--- src/rtl/seq_divider_10by5.sv ---
// Restoring divider: 10-bit unsigned dividend / 5-bit unsigned divisor, one quotient bit per clock.
// state | meaning: IDLE | waiting for start; CALC | one restoring step per edge; ZERO | divide-by-zero result
module seq_divider_10by5 #(
  parameter int DIVIDEND_W = 10,
  parameter int DIVISOR_W  = 5
) (
  input  logic                  clk,
  input  logic                  rst_n,
  input  logic                  start,
  input  logic [DIVIDEND_W-1:0] dividend,
  input  logic [DIVISOR_W-1:0]  divisor,
  output logic                  busy,
  output logic                  done,
  output logic [DIVIDEND_W-1:0] quotient,
  output logic [DIVISOR_W-1:0]  remainder,
  output logic                  div_by_zero
);

  localparam int CNT_W = $clog2(DIVIDEND_W);

  typedef enum logic [1:0] {
    IDLE = 2'd0,
    CALC = 2'd1,
    ZERO = 2'd2
  } state_t;

  state_t state, state_nxt;

  logic [DIVIDEND_W-1:0] dvd_sh;
  logic [DIVISOR_W-1:0]  dsr;
  logic [DIVISOR_W-1:0]  part;
  logic [CNT_W-1:0]      cnt;

  logic                  load;
  logic                  step;
  logic                  fin_calc;
  logic                  fin_zero;
  logic [DIVISOR_W:0]    trial;
  logic                  ge;
  logic [DIVISOR_W-1:0]  part_nxt;
  logic [DIVIDEND_W-1:0] dvd_sh_nxt;

  // Quotient bits shift into the low end of the dividend register as its MSBs are consumed.
  always_comb begin
    trial      = {part, dvd_sh[DIVIDEND_W-1]};
    ge         = (trial >= {1'b0, dsr});
    part_nxt   = ge ? DIVISOR_W'(trial - {1'b0, dsr}) : trial[DIVISOR_W-1:0];
    dvd_sh_nxt = {dvd_sh[DIVIDEND_W-2:0], ge};
  end

  always_ff @(posedge clk or negedge rst_n) begin
    if (!rst_n) state <= IDLE;
    else        state <= state_nxt;
  end

  always_comb begin
    state_nxt = state;
    load      = 1'b0;
    step      = 1'b0;
    fin_calc  = 1'b0;
    fin_zero  = 1'b0;
    case (state)
      IDLE: begin
        if (start) begin
          load      = 1'b1;
          state_nxt = (divisor == '0) ? ZERO : CALC;
        end
      end
      CALC: begin
        step = 1'b1;
        if (cnt == '0) begin
          fin_calc  = 1'b1;
          state_nxt = IDLE;
        end
      end
      ZERO: begin
        fin_zero  = 1'b1;
        state_nxt = IDLE;
      end
      default: state_nxt = IDLE;
    endcase
  end

  assign busy = (state != IDLE);

  // Down-counter: loaded with DIVIDEND_W-1, the step that sees zero is the last one.
  always_ff @(posedge clk or negedge rst_n) begin
    if (!rst_n) begin
      dvd_sh <= '0;
      dsr    <= '0;
      part   <= '0;
      cnt    <= '0;
    end else if (load) begin
      dvd_sh <= dividend;
      dsr    <= divisor;
      part   <= '0;
      cnt    <= CNT_W'(DIVIDEND_W - 1);
    end else if (step) begin
      dvd_sh <= dvd_sh_nxt;
      part   <= part_nxt;
      cnt    <= cnt - 1'b1;
    end
  end

  always_ff @(posedge clk or negedge rst_n) begin
    if (!rst_n) begin
      done        <= 1'b0;
      quotient    <= '0;
      remainder   <= '0;
      div_by_zero <= 1'b0;
    end else begin
      done <= fin_calc | fin_zero;
      if (fin_calc) begin
        quotient    <= dvd_sh_nxt;
        remainder   <= part_nxt;
        div_by_zero <= 1'b0;
      end else if (fin_zero) begin
        quotient    <= '1;
        remainder   <= '0;
        div_by_zero <= 1'b1;
      end
    end
  end

endmodule

--- config.mk ---
export PLATFORM = asap7
export DESIGN_NAME = seq_divider_10by5
export DESIGN_NICKNAME = d
export VERILOG_FILES = /design/src/rtl/seq_divider_10by5.sv
export SDC_FILE = /design/constraint.sdc
export NUM_CORES = 1
export LEC_CHECK = 0
export ABC_CLOCK_PERIOD_IN_PS = 464
export BUFFER_PORTS_ARGS = -buffer_cell BUFx2_ASAP7_75t_R
export CAP_MARGIN = 15
export CELL_PAD_IN_SITES_DETAIL_PLACEMENT = 1
export CELL_PAD_IN_SITES_GLOBAL_PLACEMENT = 2
export CORE_AREA = 1 1 9.7 9.9
export CORNER = TC
export DETAILED_ROUTE_END_ITERATION = 12
export DIE_AREA = 0 0 10.7 10.9
export GPL_TIMING_DRIVEN = 0
export HOLD_SLACK_MARGIN = 2.0
export PLACE_DENSITY = 0.84
export SYNTH_ARGS = -nofsm -noshare
export SYNTH_HDL_FRONTEND = slang
export SYNTH_SLANG_ARGS = --single-unit
export TNS_END_PERCENT = 5
--- constraint.sdc ---
# times in ps, capacitances in fF
create_clock -name clk -period 464 [get_ports clk]
set_input_delay 46.4 -clock clk [delete_from_list [all_inputs] [get_ports clk]]
set_output_delay 46.4 -clock clk [all_outputs]
set_load 1 [all_outputs]
==> summary.txt, run 1 <==
Global routing
  – Total gr overflow: 0
  – Vias in the first global route: 2,123
  – GR Util All Layers: 0.0650
  – First-pass GRT wire length: 965 um
  – Largest net degree at the start of global routing: 44

Setup path
  – CP required: between 500 and 600 ps
  – Startpoint types: flip-flop
  – Crit path kind: flip-flop to flip-flop
  – Worst Path Arrival: 385 ps
  – CP endpoint kind: flip-flop
  – CP Max Fanout: 5

Clocking
  – Clock buffer count from CTS: 5
  – Post-cts resize count: 0
  – Clk pin slew, worst setup/hold paths: approximately 42 ps
  – Clock root buffer: BUFx2
  – Setup Fix Bufs, Post-CTS: 0
  – Clock Latency Late Sink: roughly 57 ps
  – Htree depth: 2
  – CTS sink count: 43
  – TritonCTS clock tree: built
  – Max clock buf depth: 2

Logic synthesis
  – Seq cells post-synth: 43
  – Yosys warning count: 1
  – Largest area contributor in the netlist: DFFASRHQNx1
  – Post-Syn Area per Cell: 0.154 um2
  – Post-synth top area share: 0.533
  – Mapped Area: a little over 30 um2
  – Synth cell types: 29
  – Top cells by area, synth: DFFASRHQNx1, AO21x1, INVx1
  – Sequential area share after synthesis: 0.533
  – Post-Synthesis Cells: between 150 and 200

Detailed routing
  – DRC viols: 0
  – Via Count: 2,106
  – Wirelength, routed: between 500 and 600 um
  – Drt pass-1 iters: 2
  – Vias/cell: 6.02
  – WL per Instance: 1.69 um
  – Antenna viol nets, final: 0
  – Initial drt markers: 56

STA
  – RSZ-0062 raised after global routing: false
  – Worst-margin pin slew: between 150 and 200 ps
  – Pins Over Slew Limit: 0
  – Count of final setup violators: 0
  – Fmax: just under 3000 MHz
  – Worst-case clock skew: 6.60 ps
  – Minimum clock period: between 300 and 400 ps
  – Setup TNS: 0 ps
  – Hold Vio Cnt, Final: 0
  – Rel. slew slack: 0.417
  – Period utilization: 0.748

Floorplan
  – Core area: about 75 um2
  – Num ports: 36
  – Initial Util: 0.410
  – Site Rows: 32
  – Die height: 10.9 um
  – DIE AREA: 117 um2
  – Die Span X: 10.7 um

Pwr
  – PD cells: 15,900 nW/um2
  – Max IR drop VDD: 3.10 mV
  – Leak pwr: 22.0 nW
  – Overall power: 0.601 mW

Worst hold path
  – Hold Crit Class: primary input to flip-flop

Final layout
  – Nets: 305
  – Diodes inserted: 0
  – Layout cell share with drive strength beyond 1: 0.252
  – Area Overhead vs Synth: 23.4%
  – Post-layout util: 0.505

Outcome
  – Status: complete, no violations

Place
  – GP Congestion: around 0.51
  – Post-DP HPWL: 438 um
  – I/O Buffers: 35

Run
  – Maxcap violations: 0
## cell families (layout without fill, tap and decap cells)
logic type,after synthesis,in the layout,share of synthesized area
XOR/XNOR,4,4,0.0219
AO/OA/AOI/OAI,67,67,0.251
other,1,43,0.00143
AND/OR/NAND/NOR,33,33,0.0977
flip-flops,43,43,0.533
adder cells (fa/ha/maj),2,2,0.0133
buffers and inverters,49,94,0.0815
## cells in the final DEF, fill, tap and decap left out, drive strengths merged, types with 4 or more instances in the layout
cell       count
NOR2          10
NAND2          8
AO32          11
OAI22          4
TIEHI         43
AND3           4
OR3            4
OAI21          5
AND2           4
AO221          4
OA21           7
AO21          22
BUF           52
INV           42
AOI22         11
DFFASRHQN     43
## critical path, cell delays in order (launching register included)
cell,delay [ps]
DFFASRHQNx1,63
INVx1,24
NOR2x1,19
FAx1,48
NOR2x1,25
AO21x1,31
AO221x2,44
AO21x1,29
XNOR2x1,16
AO32x1,28
## per-stage QoR
step / setup slack (ps) / std cells / cell area (um2) / hold WS (ps)
floorplan: 145 / 241 / 32.4 / 25.2
global placement: 128 / 340 / 36.8 / 56.0
detailed placement: 123 / 340 / 36.8 / 56.6
CTS: 114 / 349 / 37.7 / 3.69
global route: 104 / 350 / 37.7 / 2.13
finish: 117 / 350 / 37.7 / 4.23
## area by class of cell
class	instances	area, um2
Fill cell	528	36.9
Clock inverter	2	0.175
Inverter	40	1.76
Tie cell	43	1.88
Sequential cell	43	16.3
Multi-Input combinational cell	106	11.8
Buffer	9	0.729
Clock buffer	6	0.569
Tap cell	64	1.87
Timing Repair Buffer	37	2.70
## cell usage after synthesis
library cell,count
AND3x1,4
AOI21x1,2
TIEHIx1,1
AO21x1,22
BUFx6f,1
OA21x2,7
DFFASRHQNx1,43
INVx2,1
OR3x1,4
FAx1,2
OR5x1,1
OAI22x1,4
AO221x1,2
AND4x1,1
NOR2x1,10
AND2x4,1
INVx1,39
OAI21x1,5
NAND2x1,8
AO221x2,2
OA22x2,1
OR2x2,1
XNOR2x2,1
AOI22x1,11
AND2x2,3
BUFx2,8
AO32x1,11
XNOR2x1,2
XOR2x2,1
## per-layer routing
layer	wire, um	track usage	part of all wire
M7	0	0	0
M6	0	0	0
M5	21	0.0237	0.035
M4	49	0.0213	0.083
M3	285	0.128	0.48
M2	236	0.145	0.40
## flip-flops by register name, indices dropped and copies added (netlist names), 2 cells and up
signal and flops:
quotient 10, state 2, dsr 5, part 5
cnt 4, remainder 5, dvd_sh 10
## what timing repair did
item / CTS / global route
hold buffers: 1 / 1
endpoints found under the setup margin: 0 / 0
hold endpoints to repair: 1 / 1
## path summary, 6_finish.rpt
check	slack [ps]	start	depth (start not counted)	endpoint
worst min register to register	52	dvd_sh[8]$_DFFE_PN0P_	1	quotient[9]$_DFFE_PN0P_
worst min-delay path	4	divisor[3]	2	dsr[3]$_DFFE_PN0P_
max in group asynchronous	407	rst_n	1	dvd_sh[1]$_DFFE_PN0P_
min in group asynchronous	20	rst_n	1	dsr[4]$_DFFE_PN0P_
worst max register to register	117	dvd_sh[9]$_DFFE_PN0P_	9	remainder[3]$_DFFE_PN0P_
worst max-delay path	117	dvd_sh[9]$_DFFE_PN0P_	9	remainder[3]$_DFFE_PN0P_
## report_power, final
group          total (mW)  internal, mW  switching [mW]
sequential          0.231         0.184          0.0471
combinational       0.310         0.157           0.153
clock              0.0601        0.0223          0.0378
Power figures use the tool's default switching activity.
==> run 2, diff against run 1 <==
==> config.mk (replaced) <==
export PLATFORM = asap7
export DESIGN_NAME = seq_divider_10by5
export DESIGN_NICKNAME = d
export VERILOG_FILES = /design/src/rtl/seq_divider_10by5.sv
export SDC_FILE = /design/constraint.sdc
export NUM_CORES = 1
export LEC_CHECK = 0
export ABC_AREA = 1
export ABC_CLOCK_PERIOD_IN_PS = 360
export BUFFER_PORTS_ARGS = -buffer_cell BUFx2_ASAP7_75t_R
export CAP_MARGIN = 15
export CELL_PAD_IN_SITES_DETAIL_PLACEMENT = 1
export CELL_PAD_IN_SITES_GLOBAL_PLACEMENT = 2
export CORE_AREA = 1 1 10.3 10.5
export CORNER = TC
export DETAILED_ROUTE_END_ITERATION = 12
export DIE_AREA = 0 0 11.3 11.5
export GPL_TIMING_DRIVEN = 0
export HOLD_SLACK_MARGIN = 2.0
export PLACE_DENSITY = 0.79
export SYNTH_ARGS = -nofsm -noshare
export SYNTH_HDL_FRONTEND = slang
export SYNTH_SLANG_ARGS = --single-unit
export TNS_END_PERCENT = 5
==> constraint.sdc (replaced) <==
# times in ps, capacitances in fF
create_clock -name clk -period 360 [get_ports clk]
set_input_delay 36 -clock clk [delete_from_list [all_inputs] [get_ports clk]]
set_output_delay 36 -clock clk [all_outputs]
set_load 1 [all_outputs]
==> run 2 against run 1 <==
Effect of this change:
- non-clock buffer count rose by 10
- hold slack improved by 5.1 ps
- register-to-register slack got worse by 97 ps
- clock skew rose by 1.2 ps
- combinational power rose by 40%
- first-iteration DRC count rose by 29%
- sequential share of layout area fell by 3.0 points
- routed wire length rose by 3.0%
- worst setup slack got worse by 97 ps
- critical path depth rose by 2
- highest routed layer unchanged
==> summary.txt, run 2 <==
Detailed routing
  – DRT M2 WL: between 200 and 300 um
  – WL per Instance: 1.59 um
  – Antenna viol nets, final: 0
  – DRC viols: 0
  – Wirelength, routed: roughly 610 um
  – Drt pass-1 iters: 3
  – Via Count: 2,143
  – Vias/cell: 5.60
  – DR WL M3: 297 um
  – Initial drt markers: 72
  – M4 wire len: roughly 40 um

Final layout
  – Diodes inserted: 0
  – Nets: 334
  – Top flop regs: dvd_sh x10, quotient x10
  – Most frequent cells in the layout: BUFx2, DFFASRHQNx1, TIEHIx1
  – Commonest non-fill, non-tap cell in the layout: BUFx2
  – Post-Layout Cell Count: 383
  – Filler Cell Count: 582
  – Area Overhead vs Synth: 25.4%
  – Layout cell share with drive strength beyond 1: 0.267

Setup path
  – Worst R2R Setup Slack: 20 ps
  – CP top delay family: simple AND/OR/NAND/NOR gates
  – Buf+Inv Stages, Crit Path: 2
  – Critical path endpoint: part[3]$_DFFE_PN0P_
  – Worst Path Arrival: about 370 ps
  – Crit-path max cell delay: 77 ps
  – WP depth: 11
  – CP Max Fanout: 6
  – R2R depth: 11
  – CP endpoint kind: flip-flop
  – Crit path kind: flip-flop to flip-flop
  – Reg-to-Reg End: part[3]$_DFFE_PN0P_
  – Reg-to-Reg Start: dvd_sh[9]$_DFFE_PN0P_
  – CP max-delay cell: DFFASRHQNx1
  – Cell mode on critical path: NAND2x1
  – CP required: approximately 400 ps
  – Worst setup path startpoint: dvd_sh[9]$_DFFE_PN0P_
  – Startpoint types: flip-flop
  – Crit-path cells: INVx1 > NOR2x1 > FAx1 > INVx1 > NAND2x1 > NAND2x1 > OAI21x1 > AOI21x1 > NAND2x1 > NAND2x1 > OAI21x1

Global routing
  – Vias in the first global route: 2,239
  – First-pass GRT wire length: 1.07 mm
  – Total gr overflow: 0
  – GR Util All Layers: 0.0638
  – Largest net degree at the start of global routing: 44

Logic synthesis
  – Async S/R FF share, synth: 1.00
  – Top cells by area, synth: DFFASRHQNx1, OAI21x1, INVx1
  – Mapped Area: 32.4 um2
  – Synth cell types: 30
  – Sequential area share after synthesis: 0.504
  – Yosys warning count: 1
  – Seq cells post-synth: 43
  – Post-synth top area share: 0.504
  – Synth cell count leaders: DFFASRHQNx1, INVx1, OAI21x1
  – Primary FF master, synth: DFFASRHQNx1
  – Post-Syn Area per Cell: 0.150 um2
  – Post-Synthesis Cells: 215
  – Largest area contributor in the netlist: DFFASRHQNx1
  – Top-count cell post-synth: DFFASRHQNx1

STA
  – Minimum clock period: 340 ps
  – Setup TNS: 0 ps
  – Worst-case clock skew: just under 8 ps
  – RSZ-0062 raised after global routing: false
  – Count of final setup violators: 0
  – Period utilization: 0.944
  – Worst-margin pin slew: 191 ps
  – Rel. slew slack: 0.403
  – Setup ws final: around 20 ps
  – Pins Over Slew Limit: 0
  – Hold Vio Cnt, Final: 0
  – Fmax: a little under 3000 MHz

Clocking
  – Post-cts resize count: 0
  – Max clock buf depth: 2
  – TritonCTS clock tree: built
  – Clk pin slew, worst setup/hold paths: 43 ps
  – Clock root buffer: BUFx2
  – Clock Latency Late Sink: 57 ps
  – CTS sink count: 43
  – Htree depth: 2
  – Clock buffer count from CTS: 5

Floorplan
  – Site Rows: 34
  – DIE AREA: 130 um2
  – Core area: 84.8 um2
  – Initial Util: 0.382
  – Num ports: 36
  – Die Span X: between 10 and 15 um
  – Die height: ~12 um

Place
  – Post-DP HPWL: ~480 um
  – I/O Buffers: 35
  – GP Congestion: 0.499
  – Place WS: -1.67 ps
  – Cell Count Post-Placement: 360

Outcome
  – Status: complete, no violations

Pwr
  – PD cells: 20,000 nW/um2
  – Leak pwr: 23.9 nW
  – Overall power: about 0.81 mW
  – Max IR drop VDD: 3.27 mV

Worst hold path
  – Hold Crit Class: primary input to asynchronous set/reset pin

Run
  – Maxcap violations: 0
==> run 2: cell types whose count changed in the layout (fill, tap and decap cells not counted), sizes merged, moves of 3 or more <==
cell,before,now
OAI22,4,0
OA21,7,1
AOI21,2,5
INV,42,47
AO221,4,9
NOR2,10,15
NAND2,8,20
OAI21,5,21
AO32,11,1
AND3,4,9
AO21,22,11
BUF,52,63
==> run 2: worst min-delay path by stage <==
stage                            start                 endpoint
2_1_floorplan                    rst_n       cnt[0]$_DFFE_PN0P_
3_3_place_gp   quotient[5]$_DFFE_PN0P_  quotient[5]$_DFFE_PN0P_
3_5_place_dp   quotient[6]$_DFFE_PN0P_  quotient[6]$_DFFE_PN0P_
4_1_cts                    dividend[0]    dvd_sh[0]$_DFFE_PN0P_
5_1_grt                    dividend[0]    dvd_sh[0]$_DFFE_PN0P_
6_report                         rst_n  quotient[6]$_DFFE_PN0P_
==> run 2: routing by layer <==
| metal | GRT usage | part of all wire | vias to the layer above |
|---|---|---|---|
| M6 | 0 | 0 | 0 |
| M1 | - | - | 851 |
| M4 | 0.0205 | 0.066 | 21 |
| M5 | 0.0184 | 0.036 | 0 |
| M7 | 0 | 0 | - |
| M3 | 0.124 | 0.49 | 78 |
| M2 | 0.152 | 0.41 | 1193 |
==> run 2: area by class of cell <==
type / count / area [um2] / share of cell area
tie: 43 / 1.88 / 0.0464
clock buffer: 7 / 0.642 / 0.0158
sequential: 43 / 16.3 / 0.402
tap: 68 / 1.98 / 0.0489
timing repair buffer: 50 / 3.66 / 0.0902
clock inverter: 1 / 0.0875 / 0.00216
multi-input combinational: 119 / 13.4 / 0.329
inverter: 46 / 2.10 / 0.0518
buffer: 6 / 0.554 / 0.0137
==> run 2: where the power goes <==
part	total [mW]	switching, mW	internal (mW)
Sequential	0.299	0.0642	0.235
Combinational	0.435	0.243	0.192
Clock	0.0757	0.0458	0.0298
==> run 2: stage by stage <==
step	utilization	hold WS [ps]	area (um2)
2_1_floorplan	-	14.8	34.2
3_3_place_gp	0.457	57.1	38.7
3_5_place_dp	0.457	57.9	38.7
4_1_cts	0.479	9.54	40.6
5_1_grt	0.479	7.88	40.6
6_report	0.479	9.35	40.6
==> run 2: repair_timing <==
item	CTS	global route
setup buffers	1	0
endpoints found under the hold margin	14	0
setup endpoints to repair	2	0
hold buffers	14	0
==> run 2: kinds of logic after synthesis <==
kind of cell / Yosys count / share of synthesized area
xor gates and xnor gates: 4 / 0.0198
and+or+nand+nor: 54 / 0.160
buffers and inverters: 52 / 0.0820
adders and majority gates: 2 / 0.0126
DFF: 43 / 0.504
other: 1 / 0.00135
AOI/OAI and AO/OA: 59 / 0.220
==> run 3, diff against run 2 <==
--- a/config.mk
+++ b/config.mk
@@ -18,6 +18,7 @@
 export GPL_TIMING_DRIVEN = 0
 export HOLD_SLACK_MARGIN = 2.0
 export PLACE_DENSITY = 0.79
+export SETUP_SLACK_MARGIN = 50.0
 export SYNTH_ARGS = -nofsm -noshare
 export SYNTH_HDL_FRONTEND = slang
 export SYNTH_SLANG_ARGS = --single-unit
==> run 3 against run 2 <==
Effect of this change:
- routed wire length increased by 4.1%
- non-clock buffer count up 5
- count of clock-buffer cells in the layout fell by 1
- sequential cell count unchanged
- clock power grew 3.6%
- global-route usage fell by 0.074 points
==> summary.txt, run 3 (synthesis results as in run 2) <==
Place
  – Post-DP HPWL: 485 um
  – GP Congestion: 0.507
  – I/O Buffers: 35
  – Cell Area, Placed: 38.7 um2

Final layout
  – Nets: between 300 and 400
  – Area Overhead vs Synth: 26.8%
  – Post-layout util: 0.484
  – Layout cell share with drive strength beyond 1: 0.278
  – Filler Cell Count: 590
  – Most frequent cells in the layout: BUFx2, DFFASRHQNx1, TIEHIx1
  – Cell area after layout: 41.0 um2
  – Diodes inserted: 0
  – Commonest non-fill, non-tap cell in the layout: BUFx2
  – Top flop regs: dvd_sh x10, quotient x10

STA
  – Period utilization: 0.854
  – Hold Vio Cnt, Final: 0
  – Count of final setup violators: 0
  – Worst-margin pin slew: 189 ps
  – RSZ-0062 raised after global routing: true
  – Worst-case clock skew: 6.90 ps
  – Rel. slew slack: 0.410
  – Fmax: 3250 MHz
  – Pins Over Slew Limit: 0
  – Minimum clock period: 308 ps

Worst hold path
  – Hold Crit Class: primary input to flip-flop

Pwr
  – Max IR drop VDD: ~3.9 mV
  – Overall power: about 0.83 mW
  – Leak pwr: about 24 nW
  – PD cells: 20,300 nW/um2

Floorplan
  – Core area: 84.8 um2
  – DIE AREA: 130 um2
  – Site Rows: 34
  – Initial Util: 0.382
  – Die height: roughly 12 um
  – Die Span X: 11.3 um
  – Num ports: 36

Clocking
  – Clock root buffer: BUFx2
  – CTS sink count: 43
  – TritonCTS clock tree: built
  – Htree depth: 2
  – Clock Latency Late Sink: ~57 ps
  – Clock buffer count from CTS: 5
  – Post-cts resize count: 0
  – Max clock buf depth: 2
  – Clk pin slew, worst setup/hold paths: around 43 ps

Detailed routing
  – DRC viols: 0
  – WL per Instance: about 1.6 um
  – DR WL M3: around 300 um
  – M4 wire len: ~42 um
  – Vias/cell: 5.63
  – Drt pass-1 iters: 3
  – Via Count: roughly 2,200
  – Initial drt markers: 41
  – Wirelength, routed: 635 um
  – DRT M2 WL: 263 um
  – Antenna viol nets, final: 0

Global routing
  – Largest net degree at the start of global routing: 44
  – GR Util All Layers: 0.0631
  – First-pass GRT wire length: around 1.0 mm
  – Vias in the first global route: roughly 2,100
  – Total gr overflow: 0

Setup path
  – CP Max Fanout: 6
  – CP endpoint kind: flip-flop
  – CP required: 398 ps
  – Worst Path Arrival: 345 ps
  – Startpoint types: flip-flop
  – Crit path kind: flip-flop to flip-flop

Outcome
  – Status: complete, no violations

Run
  – Maxcap violations: 0
==> run 3: critical path: stages, from the launching register on <==
cell,delay (ps)
DFFASRHQNx1,69
INVx1,19
NOR2x1,16
FAx1,32
INVx1,21
NAND2x1,16
NAND2x1,13
OAI21x1,18
AOI21x1,29
NAND2x1,21
NAND2x1,18
OAI21x1,15
==> run 3: power breakdown <==
| part | leakage [nW] | internal (mW) | switching [mW] |
|---|---|---|---|
| logic | 16.2 | 0.207 | 0.248 |
| clock network | 0.853 | 0.0288 | 0.0496 |
| registers | 7.43 | 0.235 | 0.0634 |
| total | 24.4 | 0.470 | 0.361 |
==> run 3: repair_timing <==
action	4_1_cts	5_1_grt
hold buffers	14	0
setup buffers	5	1
setup endpoints to repair	11	10
pin swaps	5	3
gates cloned	0	0
endpoints found under the hold margin	15	0
==> run 3: metal layers <==
| metal | share of wire | global-route usage | vias to the layer above |
|---|---|---|---|
| M3 | 0.48 | 0.120 | 72 |
| M5 | 0.038 | 0.0212 | 0 |
| M6 | 0 | 0 | 0 |
| M1 | - | - | 860 |
| M7 | 0 | 0 | - |
| M2 | 0.41 | 0.150 | 1235 |
| M4 | 0.066 | 0.0205 | 19 |
==> run 3: through the flow <==
step                      instances  TNS (ps)  setup slack [ps]  hold WS (ps)
final                           388         0              52.4          6.03
after global routing            388         0              36.4          3.87
after CTS                       387         0              38.9          4.88
after detailed placement        360     -1.84             -1.24          57.8
after global placement          360    -0.819            -0.819          57.1
after floorplan                 257         0              32.0          14.8
==> run 3: layout make-up <==
| class | instances | area (um2) | area share |
|---|---|---|---|
| tie cells | 43 | 1.88 | 0.0459 |
| clock buffers | 6 | 0.569 | 0.0139 |
| plain buffers | 6 | 0.554 | 0.0135 |
| multi-input cells | 119 | 13.4 | 0.326 |
| well taps | 68 | 1.98 | 0.0483 |
| flip-flops and latches | 43 | 16.3 | 0.397 |
| inverters | 46 | 2.10 | 0.0512 |
| repair buffers | 55 | 4.10 | 0.0999 |
| clock inverters | 2 | 0.175 | 0.00427 |
==> run 3: worst paths after layout <==
| check | cells after the start | to | slack (ps) | startpoint |
|---|---|---|---|---|
| worst min register to register | 1 | quotient[7]$_DFFE_PN0P_ | 51 | dvd_sh[6]$_DFFE_PN0P_ |
| worst max register to register | 11 | part[3]$_DFFE_PN0P_ | 52 | dvd_sh[9]$_DFFE_PN0P_ |
| worst max-delay path | 11 | part[3]$_DFFE_PN0P_ | 52 | dvd_sh[9]$_DFFE_PN0P_ |
| min in group asynchronous | 1 | quotient[6]$_DFFE_PN0P_ | 8 | rst_n |
| worst min-delay path | 4 | dvd_sh[0]$_DFFE_PN0P_ | 6 | dividend[0] |
| max in group asynchronous | 1 | part[2]$_DFFE_PN0P_ | 309 | rst_n |
